`config.mk`:
```
export PLATFORM = ihp-sg13g2
export DESIGN_NAME = dmem_arbiter_flat
export DESIGN_NICKNAME = d
export VERILOG_FILES = /design/src/rtl/dmem_arbiter_if.sv /design/src/rtl/dmem_arbiter.sv /design/src/flat_wrapper.sv
export SDC_FILE = /design/constraint.sdc
export NUM_CORES = 1
export LEC_CHECK = 0
export BUFFER_PORTS_ARGS = -buffer_cell sg13g2_buf_1
export CAP_MARGIN = 20
export CORE_MARGIN = 20
export CORE_UTILIZATION = 49
export CTS_CLUSTER_SIZE = 7
export DETAILED_ROUTE_END_ITERATION = 10
export PLACE_DENSITY_LB_ADDON = 0.12
export SYNTH_ARGS = -nofsm -noshare
export SYNTH_HDL_FRONTEND = slang
export SYNTH_SLANG_ARGS = --single-unit
```
`constraint.sdc`:
```
create_clock -name clock -period 1.5 [get_ports clock]
set_input_delay 0.3 -clock clock [delete_from_list [all_inputs] [get_ports clock]]
set_output_delay 0.3 -clock clock [all_outputs]
set_load 0.01 [all_outputs]
```
`src/rtl/dmem_arbiter_if.sv`:
```
// Request/response bus for dmem_arbiter.
// Carries both requester ports and the data-memory side. The slave modport is
// the arbiter's view. The master modport is the environment's view (the two
// requesters plus the memory).
interface dmem_arbiter_if #(
  parameter int unsigned ADDR_W = 32,
  parameter int unsigned DATA_W = 32
);
  // Requester port 0 (CPU LSU) and port 1 (debug/loader)
  logic              req0, req1;
  logic              we0, we1;
  logic [1:0]        lsc0, lsc1;
  logic              sx0, sx1;
  logic [ADDR_W-1:0] addr0, addr1;
  logic [DATA_W-1:0] wdata0, wdata1;
  logic              ack0, ack1;
  logic              err0, err1;
  logic [DATA_W-1:0] rdata;
  // Memory side
  logic              mem_read;
  logic              mem_write;
  logic [1:0]        mem_lsc;
  logic              mem_sx;
  logic [ADDR_W-1:0] mem_addr;
  logic [DATA_W-1:0] mem_wdata;
  logic [DATA_W-1:0] mem_rdata;
  // Status
  logic              busy;

  modport slave (
    input  req0, req1, we0, we1, lsc0, lsc1, sx0, sx1, addr0, addr1, wdata0, wdata1,
    input  mem_rdata,
    output ack0, ack1, err0, err1, rdata,
    output mem_read, mem_write, mem_lsc, mem_sx, mem_addr, mem_wdata,
    output busy
  );

  modport master (
    output req0, req1, we0, we1, lsc0, lsc1, sx0, sx1, addr0, addr1, wdata0, wdata1,
    output mem_rdata,
    input  ack0, ack1, err0, err1, rdata,
    input  mem_read, mem_write, mem_lsc, mem_sx, mem_addr, mem_wdata,
    input  busy
  );
endinterface

```
`src/rtl/dmem_arbiter.sv`:
```
// Two-port round-robin arbiter and access sequencer for a single-ported data memory.
// Sequence: IDLE (grant and latch command) -> ACCESS (one memory cycle) -> RESP (ack).
// Illegal commands go straight from IDLE to RESP with err set and no memory cycle.
// Optional macro DMEM_ARB_ALIGN_CHECK_EN also rejects misaligned halfword and word
// accesses.
module dmem_arbiter #(
  parameter int unsigned ADDR_W    = 32,
  parameter int unsigned DATA_W    = 32,
  parameter int unsigned PRIO_INIT = 0
) (
  input  logic          clock,
  input  logic          reset_n,
  dmem_arbiter_if.slave bus
);

  typedef enum logic [1:0] {StIdle, StAccess, StResp} state_e;

  state_e            state_q, state_d;
  logic              prio_q, prio_d;
  logic              owner_q, owner_d;
  logic              err_q, err_d;
  logic              we_q, we_d;
  logic [1:0]        lsc_q, lsc_d;
  logic              sx_q, sx_d;
  logic [ADDR_W-1:0] addr_q, addr_d;
  logic [DATA_W-1:0] wdata_q, wdata_d;
  logic [DATA_W-1:0] rdata_q, rdata_d;

  logic              grant;
  logic              win;
  logic              sel_we;
  logic [1:0]        sel_lsc;
  logic              sel_sx;
  logic [ADDR_W-1:0] sel_addr;
  logic [DATA_W-1:0] sel_wdata;
  logic              legal;

  // Pick the winner and mux its command fields; prio only matters on a tie
  always_comb begin
    grant     = bus.req0 | bus.req1;
    win       = (bus.req0 & bus.req1) ? prio_q : bus.req1;
    sel_we    = win ? bus.we1    : bus.we0;
    sel_lsc   = win ? bus.lsc1   : bus.lsc0;
    sel_sx    = win ? bus.sx1    : bus.sx0;
    sel_addr  = win ? bus.addr1  : bus.addr0;
    sel_wdata = win ? bus.wdata1 : bus.wdata0;
`ifdef DMEM_ARB_ALIGN_CHECK_EN
    legal = (sel_lsc != 2'd3) &&
            !((sel_lsc == 2'd1) && sel_addr[0]) &&
            !((sel_lsc == 2'd2) && (sel_addr[1:0] != 2'b00));
`else
    legal = (sel_lsc != 2'd3);
`endif
  end

  // Next-state logic for the access sequencer and command registers
  always_comb begin
    state_d = state_q;
    prio_d  = prio_q;
    owner_d = owner_q;
    err_d   = err_q;
    we_d    = we_q;
    lsc_d   = lsc_q;
    sx_d    = sx_q;
    addr_d  = addr_q;
    wdata_d = wdata_q;
    rdata_d = rdata_q;
    case (state_q)
      StIdle: begin
        if (grant) begin
          owner_d = win;
          prio_d  = ~win;
          we_d    = sel_we;
          lsc_d   = sel_lsc;
          sx_d    = sel_sx;
          addr_d  = sel_addr;
          wdata_d = sel_wdata;
          // Cleared here so rejected accesses and stores return zero
          rdata_d = '0;
          err_d   = ~legal;
          state_d = legal ? StAccess : StResp;
        end
      end
      StAccess: begin
        rdata_d = we_q ? '0 : bus.mem_rdata;
        state_d = StResp;
      end
      StResp: begin
        state_d = StIdle;
      end
      default: begin
        state_d = StIdle;
      end
    endcase
  end

  // State and command registers; reset aborts any access in flight
  always_ff @(posedge clock or negedge reset_n) begin
    if (!reset_n) begin
      state_q <= StIdle;
      prio_q  <= PRIO_INIT[0];
      owner_q <= 1'b0;
      err_q   <= 1'b0;
      we_q    <= 1'b0;
      lsc_q   <= 2'd0;
      sx_q    <= 1'b0;
      addr_q  <= '0;
      wdata_q <= '0;
      rdata_q <= '0;
    end else begin
      state_q <= state_d;
      prio_q  <= prio_d;
      owner_q <= owner_d;
      err_q   <= err_d;
      we_q    <= we_d;
      lsc_q   <= lsc_d;
      sx_q    <= sx_d;
      addr_q  <= addr_d;
      wdata_q <= wdata_d;
      rdata_q <= rdata_d;
    end
  end

  // Outputs: strobes only in ACCESS, ack to the owner only in RESP
  always_comb begin
    bus.mem_read  = (state_q == StAccess) & ~we_q;
    bus.mem_write = (state_q == StAccess) & we_q;
    bus.mem_lsc   = lsc_q;
    bus.mem_sx    = sx_q;
    bus.mem_addr  = addr_q;
    bus.mem_wdata = wdata_q;
    bus.ack0      = (state_q == StResp) & ~owner_q;
    bus.ack1      = (state_q == StResp) & owner_q;
    bus.err0      = (state_q == StResp) & ~owner_q & err_q;
    bus.err1      = (state_q == StResp) & owner_q & err_q;
    bus.rdata     = rdata_q;
    bus.busy      = (state_q != StIdle);
  end

endmodule

```
`src/flat_wrapper.sv`:
```
// flat-port wrapper written by rule: the top's interface ports become plain ports
module dmem_arbiter_flat 
#(
  parameter int unsigned ADDR_W    = 32,
  parameter int unsigned DATA_W    = 32,
  parameter int unsigned PRIO_INIT = 0
)
  (clock, reset_n, bus_req0, bus_req1, bus_we0, bus_we1, bus_lsc0, bus_lsc1, bus_sx0, bus_sx1, bus_addr0, bus_addr1, bus_wdata0, bus_wdata1, bus_mem_rdata, bus_ack0, bus_ack1, bus_err0, bus_err1, bus_rdata, bus_mem_read, bus_mem_write, bus_mem_lsc, bus_mem_sx, bus_mem_addr, bus_mem_wdata, bus_busy);
  dmem_arbiter_if #(.ADDR_W(ADDR_W), .DATA_W(DATA_W)) bus_i ();
  input  logic clock;
  input  logic reset_n;
  input wire logic [$bits(bus_i.req0)-1:0] bus_req0;
  input wire logic [$bits(bus_i.req1)-1:0] bus_req1;
  input wire logic [$bits(bus_i.we0)-1:0] bus_we0;
  input wire logic [$bits(bus_i.we1)-1:0] bus_we1;
  input wire logic [$bits(bus_i.lsc0)-1:0] bus_lsc0;
  input wire logic [$bits(bus_i.lsc1)-1:0] bus_lsc1;
  input wire logic [$bits(bus_i.sx0)-1:0] bus_sx0;
  input wire logic [$bits(bus_i.sx1)-1:0] bus_sx1;
  input wire logic [$bits(bus_i.addr0)-1:0] bus_addr0;
  input wire logic [$bits(bus_i.addr1)-1:0] bus_addr1;
  input wire logic [$bits(bus_i.wdata0)-1:0] bus_wdata0;
  input wire logic [$bits(bus_i.wdata1)-1:0] bus_wdata1;
  input wire logic [$bits(bus_i.mem_rdata)-1:0] bus_mem_rdata;
  output wire logic [$bits(bus_i.ack0)-1:0] bus_ack0;
  output wire logic [$bits(bus_i.ack1)-1:0] bus_ack1;
  output wire logic [$bits(bus_i.err0)-1:0] bus_err0;
  output wire logic [$bits(bus_i.err1)-1:0] bus_err1;
  output wire logic [$bits(bus_i.rdata)-1:0] bus_rdata;
  output wire logic [$bits(bus_i.mem_read)-1:0] bus_mem_read;
  output wire logic [$bits(bus_i.mem_write)-1:0] bus_mem_write;
  output wire logic [$bits(bus_i.mem_lsc)-1:0] bus_mem_lsc;
  output wire logic [$bits(bus_i.mem_sx)-1:0] bus_mem_sx;
  output wire logic [$bits(bus_i.mem_addr)-1:0] bus_mem_addr;
  output wire logic [$bits(bus_i.mem_wdata)-1:0] bus_mem_wdata;
  output wire logic [$bits(bus_i.busy)-1:0] bus_busy;
  assign bus_i.req0 = bus_req0;
  assign bus_i.req1 = bus_req1;
  assign bus_i.we0 = bus_we0;
  assign bus_i.we1 = bus_we1;
  assign bus_i.lsc0 = bus_lsc0;
  assign bus_i.lsc1 = bus_lsc1;
  assign bus_i.sx0 = bus_sx0;
  assign bus_i.sx1 = bus_sx1;
  assign bus_i.addr0 = bus_addr0;
  assign bus_i.addr1 = bus_addr1;
  assign bus_i.wdata0 = bus_wdata0;
  assign bus_i.wdata1 = bus_wdata1;
  assign bus_i.mem_rdata = bus_mem_rdata;
  assign bus_ack0 = bus_i.ack0;
  assign bus_ack1 = bus_i.ack1;
  assign bus_err0 = bus_i.err0;
  assign bus_err1 = bus_i.err1;
  assign bus_rdata = bus_i.rdata;
  assign bus_mem_read = bus_i.mem_read;
  assign bus_mem_write = bus_i.mem_write;
  assign bus_mem_lsc = bus_i.mem_lsc;
  assign bus_mem_sx = bus_i.mem_sx;
  assign bus_mem_addr = bus_i.mem_addr;
  assign bus_mem_wdata = bus_i.mem_wdata;
  assign bus_busy = bus_i.busy;
  dmem_arbiter #(.ADDR_W(ADDR_W), .DATA_W(DATA_W), .PRIO_INIT(PRIO_INIT)) u_core (.clock(clock), .reset_n(reset_n), .bus(bus_i));
endmodule
```
==> flow_metrics.py, run 1 <==
metrics = {
    "run_status": {
        "outcome": "finished with violations",
        "violations": "fanout limit",
    },
    "synth": {
        "synth_nets": 603,
        "yosysSeqAreaShare_pct": 64.87,
        "synth_top_area_share_pct": 64.87,
        "synthDistinctLibCells": 20,
        "synth_area_sq_um": 7933,
        "synth_area_leaders": "dfrbpq_1, a22oi_1, o21ai_1, inv_1, buf_1",
        "synth.most_common_cell": "dfrbpq_1",
        "synth_top_area_cell": "dfrbpq_1",
        "yosys-top-cells-count": "dfrbpq_1, inv_1, a22oi_1",
        "synth.avg_cell_area_sq_um": 18.41,
        "synth-seq-cells": 105,
        "synth_cells": 431,
        "synth_flop_cell": "dfrbpq_1",
        "ys_warn_count": 1,
    },
    "clock_tree": {
        "cts_setup_buffers": 0,
        "clock_sinks": 105,
        "htree_levels": 4,
        "clk_latency_ns": 0.33,
        "cts_tree": "built",
        "holdBufCountCts": 0,
        "path_clk_slew_ns": 0.04,
        "ctsLongestPathBuffers": 2,
        "post_cts_resize_count": 0,
        "root_buffer": "buf_4",
        "cts_buffers": 17,
    },
    "power": {
        "vdd.ir_drop.worst_mv": 23.06,
        "switching_share_pct": 27.46,
        "p_int_mw": 7.541,
        "clockPowerShare_pct": 14.4,
        "p_comb_share_pct": 28.7,
        "powerDensity_nw_per_um2": 964.9,
        "sequentialPowerShare_pct": 56.9,
        "p_leak_nw": 345.0,
        "power_switching_mw": 2.855,
    },
    "route": {
        "drc": 0,
        "ant_nets": 0,
        "vias": 4226,
        "drt_wl_total_mm": 21.42,
        "drt_iter0_markers": 181,
        "routedWlPerCell_um": 27.88,
        "drt-pass1-iter-count": 6,
        "routed_via_density": 5.503,
    },
    "critical_path": {
        "rrSetupSlack_ns": 0.32,
        "cp.arrival_ns": 1.07,
        "cpPeakStageDelay_ns": 0.21,
        "timing.rr.start": "u_core.state_q[0]",
        "crit_type": "register to primary output",
        "crit_fanout": 4,
        "worst_setup_path_end_kind": "primary output",
        "rr_endpoint": "u_core.bus.rdata[17]",
        "critPathRequiredTime_ns": 1.20,
        "crit_top_cell": "nor2b_1",
        "cp-start-kind": "register",
        "cpMaxStageDelayCell": "dfrbpq_1",
        "r2r_cells": 6,
        "crit_chain": "nor2b_1, nor2b_1, and2_1, buf_1",
    },
    "die": {
        "die_w_um": 167.2,
        "dieHeight_um": 167.2,
        "core_area_sq_um": 15330,
        "initial_core_util_pct": 51.75,
        "rows": 32,
        "dieArea_sq_um": 27970,
        "ios": 278,
        "tapCellCount": 0,
    },
    "hold_path": {
        "min_to": "u_core.bus.mem_addr[8]",
        "whs_path_depth": 3,
        "hold_path_class": "input port to register",
        "worstHoldStart": "bus_addr0[8]",
    },
    "sta": {
        "relSlewSlack_pct": 88.85,
        "hold_violations": 0,
        "fin_skew_ns": 0.005635,
        "drv_slew": 0,
        "drv_fanout": 1,
        "fin_crit_sh_pct": 91.18,
        "setup_tns_ns": 0,
        "rsz0062_at_grt": "no",
        "max_freq_mhz": 731.2,
        "worstMarginPinSlew_ns": 0.2796,
        "setup_violations": 0,
        "min_period_ns": 1.368,
    },
    "layout": {
        "n_antenna_cell": 0,
        "final_layout_size_suffix_gt1_share_pct": 5.208,
        "n_fill_cell": 760,
        "nets": 935,
        "stdcell_area_sq_um": 10770,
        "syn2layout_area_growth_pct": 35.82,
    },
    "global_route": {
        "antenna_found_initial": 0,
        "metal4_usage_pct": 0,
        "overflow": 0,
        "grt_usage_pct": 9.861,
        "grt_pass1_vias": 4407,
        "use_metal2_pct": 23.86,
        "grt_max_degree": 17,
        "use_metal3_pct": 16.41,
        "top_usage_layer": "Metal2",
        "grt_pass1_wl_mm": 31.18,
    },
    "placed_design": {
        "dp_hpwl_mm": 18.22,
        "gp_congestion": 0.6227,
        "io_buffers": 277,
        "placed_area_sq_um": 10340,
    },
    "flow_run": {
        "cap_violations": 0,
    },
}
-- final cells by class --
class / instances / area [sq um] / area share [%]
Inverter: 101 / 551.6 / 5.120
Timing Repair Buffer: 343 / 2647 / 24.57
Clock buffer: 17 / 391.9 / 3.638
Clock inverter: 7 / 38.10 / 0.3537
Multi-Input combinational cell: 195 / 2001 / 18.58
Sequential cell: 105 / 5144 / 47.74
-- through the flow --
step	setup slack [ns]	instances	hold slack [ns]	total power, mW	util (%)
6_report	0.1323	768	0.1544	10.40	70.29
4_1_cts	0.1355	768	0.1443	10.46	70.29
3_3_place_gp	0.2374	744	0.2865	8.880	67.48
5_1_grt	0.09643	768	0.1415	10.92	70.29
3_5_place_dp	0.1839	744	0.2889	8.978	67.48
2_1_floorplan	0.4938	431	0.2892	7.449	-
-- routing by layer --
layer | vias to the layer above | wire length (um)
Metal4 | 0 | 454
Metal1 | 2223 | -
Metal5 | - | 0
Metal3 | 70 | 10290
Metal2 | 1933 | 10670
-- sequential cells by signal, indices dropped and copies added (netlist names), 2 cells and up --
| name | flops |
|---|---|
| u_core.bus.mem_wdata | 32 |
| u_core.bus.mem_lsc | 2 |
| u_core.bus.rdata | 32 |
| u_core.bus.mem_addr | 32 |
| u_core.state_q | 2 |
-- cells in the final DEF, fill, tap and decap left out, drive strengths merged --
cell type  netlist  layout
buf             30     360
inv            101     108
dfrbpq         105     105
a22oi           98      98
o21ai           67      67
and2             5       5
mux2             5       5
nor2             4       4
a21oi            3       3
nand2            3       3
nand2b           2       2
nor2b            2       2
a21o             2       2
nor3             2       2
and3             1       1
or2              1       1
-- critical path, delay by kind of cell, from the launching register on --
family / cells / cell delay, ns
AND/OR/NAND/NOR: 3 / 0.44
flip-flops: 1 / 0.21
buffers and inverters: 1 / 0.09
-- power groups by stage --
stage	logic, mW	registers [mW]	clock network (mW)
floorplan	1.32	6.13	0
global placement	2.96	5.92	0
detailed placement	3.03	5.95	0
CTS	3.03	5.92	1.51
global route	3.32	6.00	1.60
finish	2.99	5.91	1.50
-- worst max-delay path by stage --
stage / start / to / slack (ns) / cells past startpoint
5_1_grt: u_core.state_q[1] / bus_err0 / 0.1 / 4
3_3_place_gp: bus_req0 / u_core.bus.mem_addr[2] / 0.24 / 6
3_5_place_dp: bus_req0 / u_core.bus.mem_addr[1] / 0.18 / 6
6_report: u_core.state_q[1] / bus_err0 / 0.13 / 4
4_1_cts: u_core.state_q[1] / bus_err0 / 0.14 / 4
2_1_floorplan: bus_req0 / u_core.bus.mem_addr[0] / 0.49 / 7
-- cells by family (layout without fill, tap and decap cells) --
logic type / count (synthesis) / in the layout / synth area share, %
compound gates: 170 / 170 / 21.74
flops: 105 / 105 / 64.87
mux: 5 / 5 / 1.144
simple gates: 20 / 20 / 2.311
buf+inv: 131 / 468 / 9.931
No activity file was read; power rests on OpenSTA's default activity.
==> inputs of run 2 (changes only) <==
- CAP_MARGIN: 20 -> default
- CELL_PAD_IN_SITES_DETAIL_PLACEMENT: default -> 0
- CELL_PAD_IN_SITES_GLOBAL_PLACEMENT: default -> 1
- CORE_UTILIZATION: 49 -> 37
- SETUP_SLACK_MARGIN: default -> 0.2
==> flow_metrics.py, run 2 (synthesized netlist as in run 1, its figures left out) <==
metrics = {
    "route": {
        "drt-pass1-iter-count": 4,
        "drt_wl_total_mm": 22.77,
        "vias": 4127,
        "ant_nets": 0,
        "routedWlPerCell_um": 29.72,
        "routed_via_density": 5.388,
        "drc": 0,
        "drt_iter0_markers": 181,
    },
    "flow_run": {
        "cap_violations": 0,
    },
    "critical_path": {
        "cp.arrival_ns": 0.93,
        "r2r_cells": 7,
        "worst_setup_path_end_kind": "primary output",
        "critPathRequiredTime_ns": 1.20,
        "crit_fanout": 4,
        "crit_chain": "nor2b_2, nor2b_2, and2_1, buf_1",
        "cp-start-kind": "register",
        "crit_type": "register to primary output",
        "cpMaxStageDelayCell": "dfrbpq_2",
        "cpPeakStageDelay_ns": 0.20,
        "crit_top_cell": "nor2b_2",
    },
    "sta": {
        "rsz0062_at_grt": "no",
        "hold_violations": 0,
        "drv_fanout": 1,
        "max_freq_mhz": 812.8,
        "worstMarginPinSlew_ns": 0.2494,
        "fin_skew_ns": 0.002841,
        "drv_slew": 0,
        "setup_tns_ns": 0,
        "setup_violations": 0,
        "relSlewSlack_pct": 90.06,
        "min_period_ns": 1.230,
        "fin_crit_sh_pct": 82.02,
    },
    "clock_tree": {
        "ctsLongestPathBuffers": 2,
        "cts_tree": "built",
        "root_buffer": "buf_8",
        "htree_levels": 4,
        "holdBufCountCts": 0,
        "clock_sinks": 105,
        "path_clk_slew_ns": 0.03,
        "clk_latency_ns": 0.29,
        "cts_buffers": 17,
    },
    "run_status": {
        "violations": "fanout limit",
        "outcome": "finished with violations",
    },
    "layout": {
        "final_common_cell": "buf_1",
        "n_fill_cell": 1200,
        "layout_common_cells": "buf_1, inv_1, dfrbpq_1, a22oi_1, o21ai_1",
        "nets": 933,
        "syn2layout_area_growth_pct": 39.64,
        "stdcell_area_sq_um": 11080,
        "instances_no_fill": 766,
        "n_antenna_cell": 0,
        "final_layout_size_suffix_gt1_share_pct": 5.352,
    },
    "die": {
        "ios": 278,
        "rows": 38,
        "initial_core_util_pct": 37.85,
        "core_area_sq_um": 20960,
        "dieArea_sq_um": 34750,
        "tapCellCount": 0,
        "dieHeight_um": 186.4,
        "die_w_um": 186.4,
    },
    "power": {
        "vdd.ir_drop.worst_mv": 19.07,
        "powerDensity_nw_per_um2": 1022,
        "p_leak_nw": 681.3,
    },
    "placed_design": {
        "io_buffers": 277,
        "placed_area_sq_um": 10260,
        "gp_congestion": 0.5852,
        "dp_hpwl_mm": 19.12,
        "dpl.cell_count": 740,
    },
    "global_route": {
        "antenna_found_initial": 0,
        "overflow": 0,
        "grt_pass1_vias": 4546,
        "grt_pass1_wl_mm": 32.93,
        "grt_usage_pct": 8.614,
        "grt_max_degree": 17,
    },
    "hold_path": {
        "hold_path_class": "input port to register",
        "whs_path_depth": 3,
    },
}
[run 2: area by class of cell]
class	instances	area, sq um	share of cell area [%]
Clock buffer	17	749.3	6.765
Clock inverter	7	38.10	0.3440
Inverter	101	551.6	4.980
Multi-Input combinational cell	195	2012	18.17
Sequential cell	105	5146	46.45
Timing Repair Buffer	341	2580	23.29
[run 2: worst max-delay path, delay by kind of cell (launching register included)]
kind          cells  cell delay, ns
flops             1            0.20
buf+inv           1            0.09
simple gates      3            0.35
[run 2: layer usage]
metal   vias up  part of all wire, %  wire length (um)  global-route usage [%]
Metal3       24                   48             10870                   14.37
Metal2     1880                   52             11810                   20.76
Metal1     2223                    -                 -                       -
Metal4        0                 0.39                88                       0
Metal5        -                    0                 0                       0
[run 2: what timing repair did]
item                                   in CTS  in global routing
setup endpoints to repair                   2                  3
endpoints found under the hold margin       0                  0
pin swaps                                   0                  1
gates cloned                                0                  0
gates resized for setup                     2                  2
setup buffers                               0                  2
[run 2: stage by stage]
stage | setup slack, ns | util, % | power (mW) | hold slack, ns
3_3_place_gp | 0.2267 | 48.96 | 8.932 | 0.2872
6_report | 0.2697 | 52.85 | 11.32 | 0.1963
4_1_cts | 0.1982 | 52.75 | 11.43 | 0.1732
3_5_place_dp | 0.2080 | 48.96 | 8.981 | 0.2897
2_1_floorplan | 0.4938 | - | 7.449 | 0.2892
5_1_grt | 0.2077 | 52.85 | 11.94 | 0.1777
[run 2: power by group]
group          internal [mW]  switching [mW]  total (mW)
combinational           1.19            1.81        3.00
clock                   1.61           0.801        2.41
sequential              5.53           0.383        5.91
total                   8.32            2.99        11.3
[run 2: path summary, 6_finish.rpt]
check                                       startpoint                       end  slack [ns]
worst max-delay path                 u_core.state_q[1]                  bus_err0        0.27
worst min-delay path                  bus_mem_rdata[0]       u_core.bus.rdata[0]        0.20
worst max register to register       u_core.state_q[0]       u_core.bus.rdata[2]        0.30
worst min register to register  u_core.bus.mem_addr[8]    u_core.bus.mem_addr[8]        0.29
max in group asynchronous                      reset_n   u_core.bus.mem_wdata[7]        0.66
min in group asynchronous                      reset_n  u_core.bus.mem_wdata[24]        0.50
==> inputs of run 3 (changes only) <==
- CORE_UTILIZATION: 37 -> 34
- clock period: 1.5 -> 1.2 ns (I/O delays scaled with it)
==> flow_metrics.py, run 3 (synthesized netlist as in run 1, its figures left out) <==
metrics = {
    "run_status": {
        "outcome": "finished with violations",
        "violations": "fanout limit",
    },
    "hold_path": {
        "hold_path_class": "input port to register",
        "worstHoldStart": "bus_mem_rdata[10]",
        "whs_path_depth": 3,
        "min_to": "u_core.bus.rdata[10]",
    },
    "global_route": {
        "grt_usage_pct": 8.136,
        "overflow": 0,
        "antenna_found_initial": 0,
        "grt_pass1_wl_mm": 33.30,
        "grt_max_degree": 17,
        "grt_pass1_vias": 4586,
    },
    "die": {
        "tapCellCount": 0,
        "ios": 278,
        "initial_core_util_pct": 35.36,
        "die_w_um": 192.7,
        "core_area_sq_um": 22430,
        "rows": 39,
        "dieArea_sq_um": 37150,
        "dieHeight_um": 192.7,
    },
    "sta": {
        "worstMarginPinSlew_ns": 0.3427,
        "setup_ws_ns": 0.02521,
        "min_period_ns": 1.175,
        "setup_tns_ns": 0,
        "fin_crit_sh_pct": 97.90,
        "hold_violations": 0,
        "drv_fanout": 1,
        "fin_skew_ns": 0.01117,
        "rsz0062_at_grt": "yes",
        "drv_slew": 0,
        "max_freq_mhz": 851.2,
        "relSlewSlack_pct": 86.33,
        "setup_violations": 0,
    },
    "route": {
        "drt_wl_total_mm": 23.10,
        "ant_nets": 0,
        "vias": 4188,
        "routedWlPerCell_um": 29.09,
        "drt-pass1-iter-count": 4,
        "drc": 0,
        "routed_via_density": 5.275,
        "drt_iter0_markers": 123,
    },
    "critical_path": {
        "crit_fanout": 3,
        "cp.arrival_ns": 0.93,
        "critPathRequiredTime_ns": 0.96,
        "r2r_cells": 9,
        "worst_setup_path_end_kind": "primary output",
        "crit_type": "register to primary output",
        "rr_endpoint": "u_core.bus.mem_sx",
        "rrSetupSlack_ns": 0.03,
        "cp-start-kind": "register",
        "crit_path_start": "u_core.state_q[1]",
        "timing.rr.start": "u_core.state_q[1]",
    },
    "layout": {
        "n_antenna_cell": 0,
        "stdcell_area_sq_um": 12090,
        "nets": 961,
        "fin_util_pct": 53.91,
        "n_fill_cell": 1253,
        "syn2layout_area_growth_pct": 52.45,
        "final_common_cell": "buf_1",
        "layout_common_cells": "buf_1, inv_1, dfrbpq_1, a22oi_1, o21ai_1",
        "final_layout_size_suffix_gt1_share_pct": 13.73,
    },
    "power": {
        "power_switching_mw": 3.907,
        "p_int_mw": 11.27,
        "design_power_total_mw": 15.18,
        "sequentialPowerShare_pct": 48.7,
        "switching_share_pct": 25.74,
        "p_comb_share_pct": 31.4,
        "p_leak_nw": 740.0,
        "clockPowerShare_pct": 19.9,
        "powerDensity_nw_per_um2": 1255,
        "vdd.ir_drop.worst_mv": 12.75,
    },
    "clock_tree": {
        "cts_buffers": 17,
        "path_clk_slew_ns": 0.03,
        "clk_latency_ns": 0.30,
        "clock_sinks": 105,
        "htree_levels": 4,
        "cts_tree": "built",
        "root_buffer": "buf_8",
        "ctsLongestPathBuffers": 2,
        "holdBufCountCts": 0,
    },
    "flow_run": {
        "cap_violations": 0,
    },
    "placed_design": {
        "gp_congestion": 0.6120,
        "pre_cts_ws_ns": 0.02377,
        "placed_area_sq_um": 10590,
        "dp_hpwl_mm": 19.11,
        "io_buffers": 277,
    },
}
-- run 3: cell count changes in the layout (fill, tap and decap cells not counted), moves of 4 or more --
cell	change
buf_1	-35
buf_8	+35
buf_2	+18
buf_4	+6
buf_16	+4
-- run 3: routing by layer --
metal / part of all wire (%) / wire length (um) / vias up / GRT usage [%]
Metal5: 0 / 0 / - / 0
Metal2: 52 / 12070 / 1877 / 19.62
Metal1: - / - / 2279 / -
Metal3: 47 / 10850 / 32 / 13.56
Metal4: 0.80 / 184 / 0 / 0
-- run 3: what timing repair did --
action | CTS | global route
setup buffers | 25 | 4
endpoints found under the setup margin | 65 | 110
endpoints found under the hold margin | 0 | 0
resized for setup | 64 | 17
pin swaps | 18 | 26
-- run 3: through the flow --
stage	std cells	hold slack, ns
global placement	741	0.2842
floorplan	431	0.2892
global route	794	0.09525
CTS	790	0.09954
detailed placement	741	0.2880
finish	794	0.1293
-- run 3: worst max-delay path by stage --
stage | end | depth (start not counted)
3_3_place_gp | u_core.bus.mem_wdata[21] | 7
3_5_place_dp | u_core.bus.mem_addr[5] | 7
5_1_grt | bus_err0 | 4
2_1_floorplan | u_core.bus.mem_addr[0] | 7
4_1_cts | bus_err0 | 4
6_report | bus_err0 | 4
-- run 3: area by class of cell --
type                            count  area (sq um)  share of cell area, %
Clock buffer                       17         749.3                  6.197
Clock inverter                      7         38.10                 0.3151
Timing Repair Buffer              369          3583                  29.63
Multi-Input combinational cell    195          2023                  16.73
Sequential cell                   105          5147                  42.57
Inverter                          101         551.6                  4.561
-- run 3: power groups by stage --
stage / Combinational (mW) / Sequential, mW / Clock [mW]
after floorplan: 1.65 / 7.66 / 0
after global placement: 3.99 / 7.42 / 0
after detailed placement: 4.05 / 7.42 / 0
after CTS: 4.66 / 7.41 / 3.09
after global routing: 5.26 / 7.52 / 3.21
final: 4.76 / 7.40 / 3.02
-- run 3: critical path, stage by stage (launching register included) --
cell and delay, ns:
dfrbpq_2 0.19, nor2b_2 0.12, nor2b_2 0.14, and2_1 0.10, buf_2 0.08
